File: config.mk
export PLATFORM = ihp-sg13g2
export DESIGN_NAME = trdb_trace_ctrl
export DESIGN_NICKNAME = d
export VERILOG_FILES = /design/src/rtl/trdb_trace_ctrl.sv
export SDC_FILE = /design/constraint.sdc
export NUM_CORES = 1
export LEC_CHECK = 0
export BUFFER_PORTS_ARGS = -buffer_cell sg13g2_buf_2
export CORE_ASPECT_RATIO = 1.5
export CORE_UTILIZATION = 35
export DETAILED_ROUTE_END_ITERATION = 12
export HOLD_SLACK_MARGIN = 0.06
export PLACE_DENSITY = 0.57
export SLEW_MARGIN = 5
export SYNTH_ARGS = -nofsm -noshare
export SYNTH_HDL_FRONTEND = slang
export SYNTH_SLANG_ARGS = --single-unit
File: constraint.sdc
create_clock -name clk_i -period 1.6 [get_ports clk_i]
set_input_delay 0.16 -clock clk_i [delete_from_list [all_inputs] [get_ports clk_i]]
set_output_delay 0.16 -clock clk_i [all_outputs]
set_load 0.005 [all_outputs]
File: src/rtl/trdb_trace_ctrl.sv
// trdb_trace_ctrl: trace enable/disable sequencer for the trace encoder.
// Freezes a shadow copy of the encoder configuration for the duration of a
// trace session, runs start/stop request/acknowledge handshakes with the
// packet emitter and drains the output path before returning to idle.
//
// Optional feature macro: TRDB_CTRL_TIMEOUT_EN
//   defined   -> handshake watchdog; a request left unacknowledged for TIMEOUT
//                cycles sets the sticky err_timeout_o and advances the FSM.
//   undefined -> START/STOP wait indefinitely; err_timeout_o is tied to 0.
module trdb_trace_ctrl #(
  parameter int unsigned CFG_W     = 10,
  parameter int unsigned ARM_DELAY = 4,
  parameter int unsigned TIMEOUT   = 1024
) (
  input  logic             clk_i,
  input  logic             rst_ni,
  input  logic             trace_enable_i,
  input  logic [CFG_W-1:0] cfg_i,
  output logic [CFG_W-1:0] cfg_o,
  output logic             cfg_pending_o,
  output logic             start_req_o,
  input  logic             start_ack_i,
  output logic             stop_req_o,
  input  logic             stop_ack_i,
  input  logic             fifo_empty_i,
  output logic             trace_activated_o,
  output logic             busy_o,
  input  logic             err_clear_i,
  output logic             err_timeout_o
);

  // One shared down-counter serves both the arm delay and the watchdog.
  localparam int unsigned CNT_MAX = (ARM_DELAY > TIMEOUT) ? ARM_DELAY : TIMEOUT;
  localparam int unsigned CNT_W   = $clog2(CNT_MAX + 1);
  localparam logic [CNT_W-1:0] ARM_LOAD = CNT_W'(ARM_DELAY - 1);

  typedef enum logic [2:0] {
    S_IDLE,
    S_ARM,
    S_START,
    S_ACTIVE,
    S_STOP,
    S_DRAIN
  } state_e;

  state_e           state_q, state_d;
  logic [CNT_W-1:0] cnt_q, cnt_d;
  logic [CNT_W-1:0] cnt_dec;
  logic [CFG_W-1:0] cfg_q, cfg_d;
  logic             pending_q, pending_d;

  // Saturating decrement: the counter parks at zero instead of wrapping.
  assign cnt_dec = (cnt_q == '0) ? '0 : cnt_q - CNT_W'(1);

`ifdef TRDB_CTRL_TIMEOUT_EN
  localparam logic [CNT_W-1:0] TO_LOAD = CNT_W'(TIMEOUT - 1);

  logic err_q, err_d;
  logic err_set;
`else
  // The clear input has no function without the watchdog.
  logic unused_err_clear;
  assign unused_err_clear = err_clear_i;
`endif

  // Next-state, counter and shadow-configuration logic.
  always_comb begin
    // NOTE: every signal gets its hold value first, so no path through the
    // case statement can leave one unassigned and infer a latch.
    state_d = state_q;
    cnt_d   = cnt_q;
    cfg_d   = cfg_q;
`ifdef TRDB_CTRL_TIMEOUT_EN
    err_set = 1'b0;
`endif

    case (state_q)
      S_IDLE: begin
        cfg_d = cfg_i;
        if (trace_enable_i) begin
          state_d = S_ARM;
          cnt_d   = ARM_LOAD;
        end
      end
      S_ARM: begin
        if (!trace_enable_i) begin
          state_d = S_IDLE;
        end else if (cnt_q == '0) begin
          state_d = S_START;
        end else begin
          cnt_d = cnt_dec;
        end
      end
      S_START: begin
        if (start_ack_i) begin
          state_d = trace_enable_i ? S_ACTIVE : S_STOP;
`ifdef TRDB_CTRL_TIMEOUT_EN
        end else if (cnt_q == '0) begin
          err_set = 1'b1;
          state_d = trace_enable_i ? S_ACTIVE : S_STOP;
        end else begin
          cnt_d = cnt_dec;
`endif
        end
      end
      S_ACTIVE: begin
        if (!trace_enable_i) begin
          state_d = S_STOP;
        end
      end
      S_STOP: begin
        if (stop_ack_i) begin
          state_d = S_DRAIN;
`ifdef TRDB_CTRL_TIMEOUT_EN
        end else if (cnt_q == '0) begin
          err_set = 1'b1;
          state_d = S_DRAIN;
        end else begin
          cnt_d = cnt_dec;
`endif
        end
      end
      S_DRAIN: begin
        if (fifo_empty_i) begin
          state_d = S_IDLE;
        end
      end
      default: begin
        state_d = S_IDLE;
      end
    endcase

`ifdef TRDB_CTRL_TIMEOUT_EN
    // Arm the watchdog on every entry into a request state, whichever
    // transition led there (START can fall straight through to STOP).
    if ((state_d == S_START && state_q != S_START) ||
        (state_d == S_STOP  && state_q != S_STOP)) begin
      cnt_d = TO_LOAD;
    end
    // A set in the same cycle as a clear wins.
    err_d = err_set ? 1'b1 : (err_clear_i ? 1'b0 : err_q);
`endif
  end

  // Pending flag is registered so no output depends combinationally on an
  // input; it reflects cfg_i as sampled at the most recent clock edge.
  assign pending_d = (state_d != S_IDLE) && (cfg_i != cfg_d);

  // State, counter, shadow configuration and pending flag registers.
  always_ff @(posedge clk_i or negedge rst_ni) begin
    // NOTE: sequential state uses non-blocking assignments so every register
    // samples the pre-edge values, independent of statement order.
    if (!rst_ni) begin
      state_q   <= S_IDLE;
      cnt_q     <= '0;
      cfg_q     <= '0;
      pending_q <= 1'b0;
    end else begin
      state_q   <= state_d;
      cnt_q     <= cnt_d;
      cfg_q     <= cfg_d;
      pending_q <= pending_d;
    end
  end

`ifdef TRDB_CTRL_TIMEOUT_EN
  // Sticky watchdog error flag.
  always_ff @(posedge clk_i or negedge rst_ni) begin
    if (!rst_ni) begin
      err_q <= 1'b0;
    end else begin
      err_q <= err_d;
    end
  end

  assign err_timeout_o = err_q;
`else
  assign err_timeout_o = 1'b0;
`endif

  // Moore decodes of the state register.
  assign start_req_o       = (state_q == S_START);
  assign stop_req_o        = (state_q == S_STOP);
  assign trace_activated_o = (state_q == S_ACTIVE);
  assign busy_o            = (state_q != S_IDLE);
  assign cfg_o             = cfg_q;
  assign cfg_pending_o     = pending_q;

endmodule

==> results of run 1 <==
==> how the worst max path moves through the flow <==
stage | from | endpoint | slack (ns) | cells after the start
global route | cnt_q[0]$_DFFE_PN0P_ | cnt_q[1]$_DFFE_PN0P_ | 0.25 | 6
finish | cnt_q[0]$_DFFE_PN0P_ | cnt_q[1]$_DFFE_PN0P_ | 0.36 | 6
detailed placement | cnt_q[0]$_DFFE_PN0P_ | cnt_q[1]$_DFFE_PN0P_ | 0.38 | 6
global placement | cnt_q[0]$_DFFE_PN0P_ | cnt_q[1]$_DFFE_PN0P_ | 0.42 | 6
floorplan | cnt_q[0]$_DFFE_PN0P_ | cnt_q[6]$_DFFE_PN0P_ | 0.58 | 5
CTS | cnt_q[0]$_DFFE_PN0P_ | cnt_q[1]$_DFFE_PN0P_ | 0.36 | 6
==> power by group through the flow <==
stage                     sequential, mW  clock [mW]  combinational [mW]
after floorplan                     1.32           0               0.583
after global placement              1.35           0               0.811
after detailed placement            1.36           0               0.835
after CTS                           1.34       0.269               0.838
after global routing                1.37       0.293               0.929
final                               1.34       0.258               0.827
==> area by class of cell <==
class                   count  area [µm²]
tie cells                   1        7.26
fillers                   423        3800
flip-flops and latches     25        1220
clock inverters             3        16.3
inverters                   4        21.8
clock buffers               5        72.6
multi-input cells          99        1080
repair buffers             39         337
==> critical path, delay by kind of cell (launching register included) <==
family | cells | cell delay (ns)
simple gates | 3 | 0.36
buf+inv | 1 | 0.18
flops | 1 | 0.25
compound gates | 2 | 0.35
==> placed cells by master (no fill, tap or decap) <==
cell,synthesis,layout
a21o_1,2,2
a21oi_1,8,8
a22oi_1,2,2
and2_1,5,5
buf_1,3,9
buf_2,1,30
buf_4,1,5
dfrbpq_1,25,25
inv_1,4,7
mux2_1,10,10
nand2_1,3,3
nand2_2,1,1
nand2b_1,5,5
nand3_1,5,5
nand3b_1,3,3
nand4_1,1,1
nor2_1,9,9
nor2b_1,4,4
nor3_1,4,4
nor3_2,1,1
nor4_1,2,2
nor4_2,1,1
o21ai_1,17,17
or2_1,4,4
or2_2,1,1
or4_1,1,1
tielo,1,1
xnor2_1,4,4
xor2_1,6,6
==> cells by family after synthesis <==
logic type | count (synthesis) | share of synthesized area
buffers and inverters | 9 | 0.0282
and+or+nand+nor | 50 | 0.201
DFF | 25 | 0.515
AOI/OAI and AO/OA | 29 | 0.115
muxes | 10 | 0.0763
xor gates and xnor gates | 10 | 0.0611
other | 1 | 0.00305
==> stage by stage <==
| step | hold slack [ns] | instance area [µm²] | power [mW] | setup slack, ns |
|---|---|---|---|---|
| 3_3_place_gp | 0.281 | 2670 | 2.16 | 0.422 |
| 4_1_cts | 0.146 | 2760 | 2.45 | 0.360 |
| 6_report | 0.151 | 2760 | 2.42 | 0.355 |
| 2_1_floorplan | 0.241 | 2380 | 1.90 | 0.580 |
| 3_5_place_dp | 0.288 | 2670 | 2.19 | 0.377 |
| 5_1_grt | 0.144 | 2760 | 2.59 | 0.252 |
==> layer usage <==
layer,track usage,wire [µm],part of all wire,vias to the layer above
Metal1,-,-,-,563
Metal2,0.139,2570,0.59,446
Metal3,0.0646,1740,0.40,12
Metal4,0,25,0.0058,0
Metal5,0,0,0,-
==> sequential cells by signal (all words and copies together), names as in the netlist <==
signal,count
cnt_q,11
state_q,3
cfg_o,10
cfg_pending_o,1
==> results.md, run 1 <==
- Setup TNS: 0 ns
- Setup bufs post-CTS: 0
- Post-synth top area share: 0.515
- DR pass1 iterations: 3
- Setup crit end kind: register
- Drc violations: 0
- Max incr delay on CP: ~0.27 ns
- DR vias/cell: between 5 and 6
- Post-DRT Antenna Nets: 0
- Final min period: 1.24 ns
- Hold endpoint: state_q[2]$_DFF_PN0_
- Avg Cell Area, Syn: ~18 µm²
- Min-delay src: trace_enable_i
- Post-synth top area cell: dfrbpq_1
- H-tree depth: 2
- CTS Buf Count: 5
- Largest net degree at the start of global routing: 9
- Synth top area cells: dfrbpq_1 52%, mux2_1 7.6%, o21ai_1 6.5%
- Die height: roughly 140 µm
- Layout Utilization: 0.421
- Die Footprint: around 14000 µm²
- Max-fanout violation count: 0
- Core Footprint: 6560 µm²
- Routed wire per std cell: around 25 µm
- FF-to-FF setup slack: 0.36 ns
- Layout cell share with drive strength beyond 1: 0.222
- Maximum vdd drop: between 10 and 15 mV
- Worst-path clk slew: around 0.050 ns
- Syn_nets: 151
- LEAKAGE: roughly 250 nW
- Initial antenna violation count: 0
- Crit-path cells: nor3_2, nand2_2, o21ai_1, buf_1, nor2_1, a22oi_1
- Crit path kind: register to register
- Synthesized flop and latch total: 25
- Yosys warns: 1
- Finish-stage setup viols: 0
- Worst Hold Class: input port to register
- Critical Path RT: 1.67 ns
- Most common cell in the netlist: dfrbpq_1
- Internal Power: ~1.7 mW
- Critical R2R Capture: cnt_q[1]$_DFFE_PN0P_
- FF-to-FF Start: cnt_q[0]$_DFFE_PN0P_
- Max-slew headroom: 0.882
- Buffers on Ports: 30
- DPL Wire Length: roughly 3500 µm
- Total wire length: 4340 µm
- Seq/Total Area, Yosys: 0.515
- Max Freq: about 800 MHz
- Slowest CP cell: o21ai_1
- Sw Share: 0.278
- Fin crit share: 0.778
- Clock tree buffer depth: 2
- NetSw: 0.675 mW
- Final Non-Filler Cells: between 150 and 200
- Gr usage total: 0.0478
- Final nets: 192
- ANT cells: 0
- IO Pins: 33
- Maximum Capacitance Violations: 0
- Synthesized cell area: roughly 2400 µm²
- Tap cells: 0
- PostCTS Resize Cnt: 0
- Hold Path Depth: 2
- Fin. max-slew vios: 0
- Sequential power share: 0.552
- CP Data Arrival Time: ~1.3 ns
- Worst setup SP type: register
- Top FF cell, synth: dfrbpq_1
- Synthesis-to-layout area growth: 16.0%
- Vias: about 1000
- Synth Instances: between 100 and 150
- Clock Latency Late Sink: 0.19 ns
- Clock power frac: 0.106
- CTS sink cnt: 25
- DR iter-0 viols: 46
- Fin. Hold Viols: 0
- Number of global-route vias before repair: ~1100
- GPL Wtd Cong: between 0.5 and 0.6
- Initial Util: 0.362
- RSZ-0062 raised after global routing: false
- Status: completed
- Row cnt: 26
- CTS tree: built
- Synth top cells by count: 25 x dfrbpq_1, 17 x o21ai_1, 10 x mux2_1, 9 x nor2_1, 8 x a21oi_1
- Synth cell types: 29
- Comb power frac: 0.341
- Die X: slightly above 100 µm
- Cells after DPL: 168
- CP max FO: 7
- Root Driver: buf_4
- Remaining Overflow, GRT: 0
- First-pass GRT wire length: 7110 µm
- Worst Max-Slew Pin Slew: ~0.3 ns
- Power Density: between 800 and 900 nW/µm²
- Reg2Reg Depth: 6
- CTS Hold Buffers Added: 0
- Worst Clk Skew: 0.00428 ns
Power figures use the tool's default switching activity.
==> run 2: changes to the inputs <==
--- a/config.mk
+++ b/config.mk
@@ -5,6 +5,7 @@
 export SDC_FILE = /design/constraint.sdc
 export NUM_CORES = 1
 export LEC_CHECK = 0
+export ABC_AREA = 1
 export BUFFER_PORTS_ARGS = -buffer_cell sg13g2_buf_2
 export CORE_ASPECT_RATIO = 1.5
 export CORE_UTILIZATION = 35
==> constraint.sdc (replaced) <==
create_clock -name clk_i -period 1.3 [get_ports clk_i]
set_input_delay 0.13 -clock clk_i [delete_from_list [all_inputs] [get_ports clk_i]]
set_output_delay 0.13 -clock clk_i [all_outputs]
set_load 0.005 [all_outputs]
==> run 2 against run 1 <==
- non-clock buffer count up 7
- via count up 20%
- final cell count up 27%
- flip-flop and latch count unchanged
- count of clock-buffer cells in the layout unchanged
- core utilization up 1.3 points
- power up 32%
- first-iteration DRC count up 22%
- synthesized cell count up 30%
- clock power up 25%
- critical path depth down 2
- area after synthesis up 3.7%
==> results.md, run 2 <==
- Fill cells: 451 (was 423)
- Area of the multi-input gates: 1020 µm² (was 1080 µm²)
- Die Footprint: 14300 µm² (was 13900 µm²)
- ANT cells: 0 (unchanged)
- Die height: 138 µm (was 136 µm)
- Synth Instances: 174 (was 134)
- FF-to-FF setup slack: 0.17 ns (was 0.36 ns)
- DR pass1 iterations: 4 (was 3)
- Syn_nets: 191 (was 151)
- Setup TNS: 0 ns (unchanged)
- Finish-stage setup viols: 0 (unchanged)
- Worst-path clk slew: 0.05 ns (about the same)
- Fin. Hold Viols: 0 (unchanged)
- Max Freq: about 850 MHz
- Core Footprint: 6700 µm² (was 6560 µm²)
- Seq/Total Area, Yosys: 0.497 (was 0.515)
- Final Non-Filler Cells: 224 (was 176)
- Cells after DPL: 210 (was 168)
- CP max FO: 8 (was 7)
- Fin crit share: 0.910
- Final nets: 240 (was 192)
- Vias: 1221 (was 1021)
- Root Driver: buf_4 (unchanged)
- Post-synth top area share: 0.497 (was 0.515)
- Fin. max-slew vios: 0 (unchanged)
- Final min period: approximately 1.2 ns
- Synthesis-to-layout area growth: 17.7% (was 16.0%)
- Maximum vdd drop: 14.7 mV (about the same)
- Top FF cell, synth: dfrbpq_1 (unchanged)
- Status: completed (unchanged)
- Max incr delay on CP: 0.24 ns (was 0.27 ns)
- Crit path kind: register to primary output (was register to register)
- H-tree depth: 2 (unchanged)
- Crit-path cells: nor2_1, nand2_1, buf_1, buf_2 (was nor3_2, nand2_2, o21ai_1, buf_1, nor2_1, a22oi_1)
- Max reg flops: 11 (unchanged)
- Worst Hold Class: input port to register (unchanged)
- RSZ-0062 raised after global routing: false (unchanged)
- Avg Cell Area, Syn: 14.2 µm² (was 17.7 µm²)
- Max-slew headroom: 0.908 (was 0.882)
- Gr usage total: 0.0464 (was 0.0478)
- CP Data Arrival Time: 1.05 ns (was 1.31 ns)
- Maximum Capacitance Violations: 0 (unchanged)
- Most flops, register: cnt_q (unchanged)
- Initial Util: 0.368 (was 0.362)
- CTS Buf Count: 5 (unchanged)
- Max-fanout violation count: 0 (unchanged)
- Most common cell in the netlist: nand2_1 (was dfrbpq_1)
- GPL Wtd Cong: 0.522 (was 0.558)
- Worst setup SP type: register (unchanged)
- Most common cell after layout, fill and taps aside: nand2_1 (was buf_2)
- Clock Latency Late Sink: 0.20 ns (was 0.19 ns)
- Sequential cell area: 1220 µm² (unchanged)
- Synthesized flop and latch total: 25 (unchanged)
- Worst Max-Slew Pin Slew: 0.232 ns (was 0.296 ns)
- Synth top area cells: dfrbpq_1 50%, nand2_1 10%, o21ai_1 8.1% (was dfrbpq_1 52%, mux2_1 7.6%, o21ai_1 6.5%)
- Number of global-route vias before repair: 1203 (was 1136)
- Routed wire per std cell: 19.8 µm (was 24.7 µm)
- Initial antenna violation count: 0 (unchanged)
- Largest net degree at the start of global routing: 9 (unchanged)
- CTS sink cnt: 25 (unchanged)
- IO Pins: 33 (unchanged)
- First-pass GRT wire length: 7350 µm (was 7110 µm)
- Die X: 104 µm (was 102 µm)
- Row cnt: 26 (unchanged)
- Power Density: 1110 nW/µm² (was 879 nW/µm²)
- Post-DRT Antenna Nets: 0 (unchanged)
- Synth cell types: 25 (was 29)
- Most frequent cells in the layout: 35 x nand2_1, 33 x inv_1, 32 x buf_2 (was 30 x buf_2, 25 x dfrbpq_1, 17 x o21ai_1)
- DR iter-0 viols: 56 (was 46)
- CTS tree: built (unchanged)
- Tap cells: 0 (unchanged)
- Layout cell share with drive strength beyond 1: 0.192 (was 0.222)
- LEAKAGE: 243 nW (was 245 nW)
- Slowest CP cell: dfrbpq_1 (was o21ai_1)
- Worst Clk Skew: 0.00532 ns (was 0.00428 ns)
- Drc violations: 0 (unchanged)
- DPL Wire Length: 3570 µm (was 3490 µm)
- Post-synth top area cell: dfrbpq_1 (unchanged)
- DR vias/cell: 5.45 (was 5.80)
- Buffers on Ports: 30 (unchanged)
- Setup crit end kind: primary output (was register)
- Remaining Overflow, GRT: 0 (unchanged)
- Yosys warns: 1 (unchanged)
- Clock tree buffer depth: 2 (unchanged)
- Critical Path RT: 1.17 ns (was 1.67 ns)
- Synthesized cell area: 2470 µm² (was 2380 µm²)
- Synth top cells by count: 35 x nand2_1, 30 x inv_1, 25 x dfrbpq_1, 22 x o21ai_1, 16 x nor2_1 (was 25 x dfrbpq_1, 17 x o21ai_1, 10 x mux2_1, 9 x nor2_1, 8 x a21oi_1)
- Total wire length: 4440 µm (was 4340 µm)
-- run 2: critical path, delay by kind of cell, from the launching register on --
family                 cells  cell delay [ns]
DFF                        1             0.24
buffers and inverters      2             0.29
and+or+nand+nor            2             0.33
-- run 2: cells by family after synthesis --
kind of cell / count (synthesis) / synth area share
xor gates and xnor gates: 3 / 0.0177
muxes: 2 / 0.0147
buffers and inverters: 35 / 0.0876
AOI/OAI and AO/OA: 33 / 0.132
other: 1 / 0.00294
and+or+nand+nor: 75 / 0.248
DFF: 25 / 0.497
-- run 2: final cells by class --
class | instances | area share
multi-input combinational | 113 | 0.351
tie | 1 | 0.00250
clock inverter | 3 | 0.00563
timing repair buffer | 46 | 0.135
inverter | 31 | 0.0588
clock buffer | 5 | 0.0250
sequential | 25 | 0.422
-- run 2: power by group --
group / internal (mW) / switching [mW]
combinational: 0.538 / 0.658
clock: 0.149 / 0.174
sequential: 1.51 / 0.179
total: 2.20 / 1.01
-- run 2: repair_timing --
action / 4_1_cts / 5_1_grt
setup endpoints to repair: 0 / 6
endpoints found under the hold margin: 0 / 0
gates resized for setup: 0 / 1
hold buffers: 0 / 0
setup buffers: 0 / 6
-- run 2: final timing paths --
path	end	start	depth (start not counted)
setup / recovery	busy_o	state_q[0]$_DFF_PN0_	4
hold / removal	cfg_o[8]$_DFF_PN0_	cfg_i[8]	3
setup reg to reg	cnt_q[4]$_DFFE_PN0P_	cnt_q[0]$_DFFE_PN0P_	8
hold reg to reg	cnt_q[3]$_DFFE_PN0P_	cnt_q[3]$_DFFE_PN0P_	2
max in group asynchronous	cfg_pending_o$_DFF_PN0_	rst_ni	2
min in group asynchronous	cfg_o[2]$_DFF_PN0_	rst_ni	1
-- run 2: metrics by stage --
stage	setup WS, ns	cell area (µm²)	util	power (mW)	hold slack [ns]
after floorplan	0.176	2470	-	2.48	0.227
after global placement	0.130	2770	0.413	2.88	0.285
after detailed placement	0.140	2770	0.413	2.88	0.287
after CTS	0.104	2860	0.426	3.21	0.119
after global routing	0.0156	2900	0.433	3.48	0.114
final	0.117	2900	0.433	3.21	0.126
-- run 2: routing by layer --
layer	wire (µm)	track usage	up-vias	share of wire
Metal1	-	-	675	-
Metal2	2420	0.124	521	0.55
Metal3	1900	0.0683	25	0.43
Metal4	117	0	0	0.026
Metal5	0	0	-	0
==> run 3: changes to the inputs <==
--- a/config.mk
+++ b/config.mk
@@ -11,7 +11,6 @@
 export CORE_UTILIZATION = 35
 export DETAILED_ROUTE_END_ITERATION = 12
 export HOLD_SLACK_MARGIN = 0.06
-export PLACE_DENSITY = 0.57
 export SLEW_MARGIN = 5
 export SYNTH_ARGS = -nofsm -noshare
 export SYNTH_HDL_FRONTEND = slang
==> constraint.sdc (replaced) <==
create_clock -name clk_i -period 1.3 [get_ports clk_i]
set_input_delay 0.13 -clock clk_i [delete_from_list [all_inputs] [get_ports clk_i]]
set_output_delay 0.13 -clock clk_i [all_outputs]
set_load 0.01 [all_outputs]
==> run 3 against run 2 <==
- final cell count down 1.3%
- first-iteration DRC count down 5.4%
- sequential share of layout area up 0.37 points
- routed wire length down 5.2%
- combinational power about the same
- sequential power about the same
- clock skew down 0.0039 ns
- flip-flop and latch count unchanged
- fmax up 3.6%
- largest power group unchanged
==> results.md, run 3 (synthesis results as in run 2) <==
- Status: completed (unchanged)
- DPL Wire Length: 3500 µm (was 3570 µm)
- Max reg flops: 11 (unchanged)
- GPL Wtd Cong: 0.528 (was 0.522)
- GR Util Metal4: 0 (unchanged)
- Max Freq: 875 MHz (was 845 MHz)
- Row cnt: 26 (unchanged)
- Gr usage total: 0.0446 (was 0.0464)
- Post-DRT Antenna Nets: 0 (unchanged)
- Busiest grt layer: Metal2 (unchanged)
- Max-fanout violation count: 0 (unchanged)
- DR vias/cell: 5.33 (was 5.45)
- Tap cells: 0 (unchanged)
- Synthesis-to-layout area growth: 16.6% (was 17.7%)
- Initial antenna violation count: 0 (unchanged)
- RSZ-0062 raised after global routing: false (unchanged)
- LEAKAGE: 247 nW (was 243 nW)
- ANT cells: 0 (unchanged)
- CP Data Arrival Time: 1.21 ns (was 1.05 ns)
- Buffers on Ports: 30 (unchanged)
- Worst setup SP type: register (unchanged)
- Total power: 3.20 mW (was 3.21 mW)
- Clock tree buffer depth: 2 (unchanged)
- First-pass GRT wire length: 7060 µm (was 7350 µm)
- FF-to-FF setup slack: 0.16 ns (was 0.17 ns)
- Final nets: 237 (was 240)
- Die X: 104 µm (unchanged)
- Layout cell share with drive strength beyond 1: 0.186 (was 0.192)
- Root Driver: buf_4 (unchanged)
- Most flops, register: cnt_q (unchanged)
- Remaining Overflow, GRT: 0 (unchanged)
- Largest net degree at the start of global routing: 9 (unchanged)
- Core Footprint: 6700 µm² (unchanged)
- Clock Latency Late Sink: 0.19 ns (was 0.20 ns)
- Metal3 GRT Util: 0.0734 (was 0.0683)
- Hold Path Depth: 3 (unchanged)
- Worst Max-Slew Pin Slew: 0.231 ns (was 0.232 ns)
- CP startpoint: cnt_q[0]$_DFFE_PN0P_ (was state_q[0]$_DFF_PN0_)
- CTS Hold Buffers Added: 0 (unchanged)
- Min-delay src: cfg_i[9] (was cfg_i[8])
- Setup crit end kind: register (was primary output)
- Fin crit share: 0.879 (was 0.910)
- Routed wire per std cell: 19.0 µm (was 19.8 µm)
- IO Pins: 33 (unchanged)
- Critical Path RT: 1.37 ns (was 1.17 ns)
- Die Footprint: 14300 µm² (unchanged)
- Crit path kind: register to register (was register to primary output)
- H-tree depth: 2 (unchanged)
- DR iter-0 viols: 53 (was 56)
- Final min period: 1.14 ns (was 1.18 ns)
- PostCTS Resize Cnt: 0 (unchanged)
- Max-slew headroom: 0.908 (about the same)
- Most frequent cells in the layout: 35 x nand2_1, 33 x inv_1, 30 x buf_2 (was 35 x nand2_1, 33 x inv_1, 32 x buf_2)
- Worst Clk Skew: 0.00144 ns (was 0.00532 ns)
- Fin. max-slew vios: 0 (unchanged)
- Finish-stage setup viols: 0 (unchanged)
- Most common cell after layout, fill and taps aside: nand2_1 (unchanged)
- CTS sink cnt: 25 (unchanged)
- Power Density: 1110 nW/µm² (about the same)
- Setup TNS: 0 ns (unchanged)
- Initial Util: 0.368 (unchanged)
- FF-to-FF Start: cnt_q[0]$_DFFE_PN0P_ (unchanged)
- Vias: 1177 (was 1221)
- Maximum vdd drop: 20.2 mV (was 14.7 mV)
- Die height: 138 µm (unchanged)
- Number of global-route vias before repair: 1218 (was 1203)
- Total wire length: 4210 µm (was 4440 µm)
- Maximum Capacitance Violations: 0 (unchanged)
- Reg2Reg Depth: 8 (unchanged)
- Fin. Hold Viols: 0 (unchanged)
- Setup bufs post-CTS: 0 (unchanged)
- CP max FO: 7 (was 8)
- Layout Utilization: 0.429 (was 0.433)
- Hold endpoint: cfg_o[9]$_DFF_PN0_ (was cfg_o[8]$_DFF_PN0_)
- Critical R2R Capture: cnt_q[0]$_DFFE_PN0P_ (was cnt_q[4]$_DFFE_PN0P_)
- DR pass1 iterations: 4 (unchanged)
- Worst Hold Class: input port to register (unchanged)
- CTS Buf Count: 5 (unchanged)
- Drc violations: 0 (unchanged)
- Worst-path clk slew: 0.05 ns (about the same)
- GR Layer Usage Metal2: 0.109 (was 0.124)
- CTS tree: built (unchanged)
==> run 3: through the flow <==
stage / std cells / setup slack (ns) / area [µm²] / hold slack, ns
detailed placement: 213 / 0.159 / 2790 / 0.286
global route: 221 / 0.000262 / 2880 / 0.127
floorplan: 174 / 0.176 / 2470 / 0.227
finish: 221 / 0.158 / 2880 / 0.131
CTS: 221 / 0.134 / 2880 / 0.123
global placement: 213 / 0.167 / 2790 / 0.280
==> run 3: layer usage <==
| metal | vias up | wire, µm | part of all wire |
|---|---|---|---|
| Metal5 | - | 0 | 0 |
| Metal3 | 14 | 1910 | 0.45 |
| Metal2 | 494 | 2230 | 0.53 |
| Metal1 | 669 | - | - |
| Metal4 | 0 | 68 | 0.016 |
==> run 3: cell type report <==
type | instances | area [µm²]
Timing Repair Buffer | 43 | 367
Inverter | 31 | 171
Multi-Input combinational cell | 113 | 1020
Tie cell | 1 | 7.26
Clock inverter | 3 | 16.3
Clock buffer | 5 | 72.6
Fill cell | 436 | 3820
Sequential cell | 25 | 1220
==> run 3: worst max path at each step <==
stage,slack [ns],endpoint,depth (start not counted)
2_1_floorplan,0.18,cnt_q[0]$_DFFE_PN0P_,8
3_3_place_gp,0.17,cnt_q[0]$_DFFE_PN0P_,8
3_5_place_dp,0.16,cnt_q[0]$_DFFE_PN0P_,8
4_1_cts,0.13,cnt_q[0]$_DFFE_PN0P_,8
5_1_grt,0.0003,cnt_q[0]$_DFFE_PN0P_,8
6_report,0.16,cnt_q[0]$_DFFE_PN0P_,8
==> run 3: worst max-delay path: stages, from the launching register on <==
cell      delay, ns
dfrbpq_1       0.22
nor2_2         0.08
nand4_1        0.15
nor3_2         0.11
nand3_1        0.10
nand2_2        0.11
buf_1          0.14
nand2_1        0.07
o21ai_1        0.04
==> run 3: power breakdown <==
| group | internal [mW] | switching (mW) |
|---|---|---|
| Combinational | 0.511 | 0.683 |
| Clock | 0.149 | 0.159 |
| Sequential | 1.51 | 0.180 |
| Total | 2.18 | 1.02 |
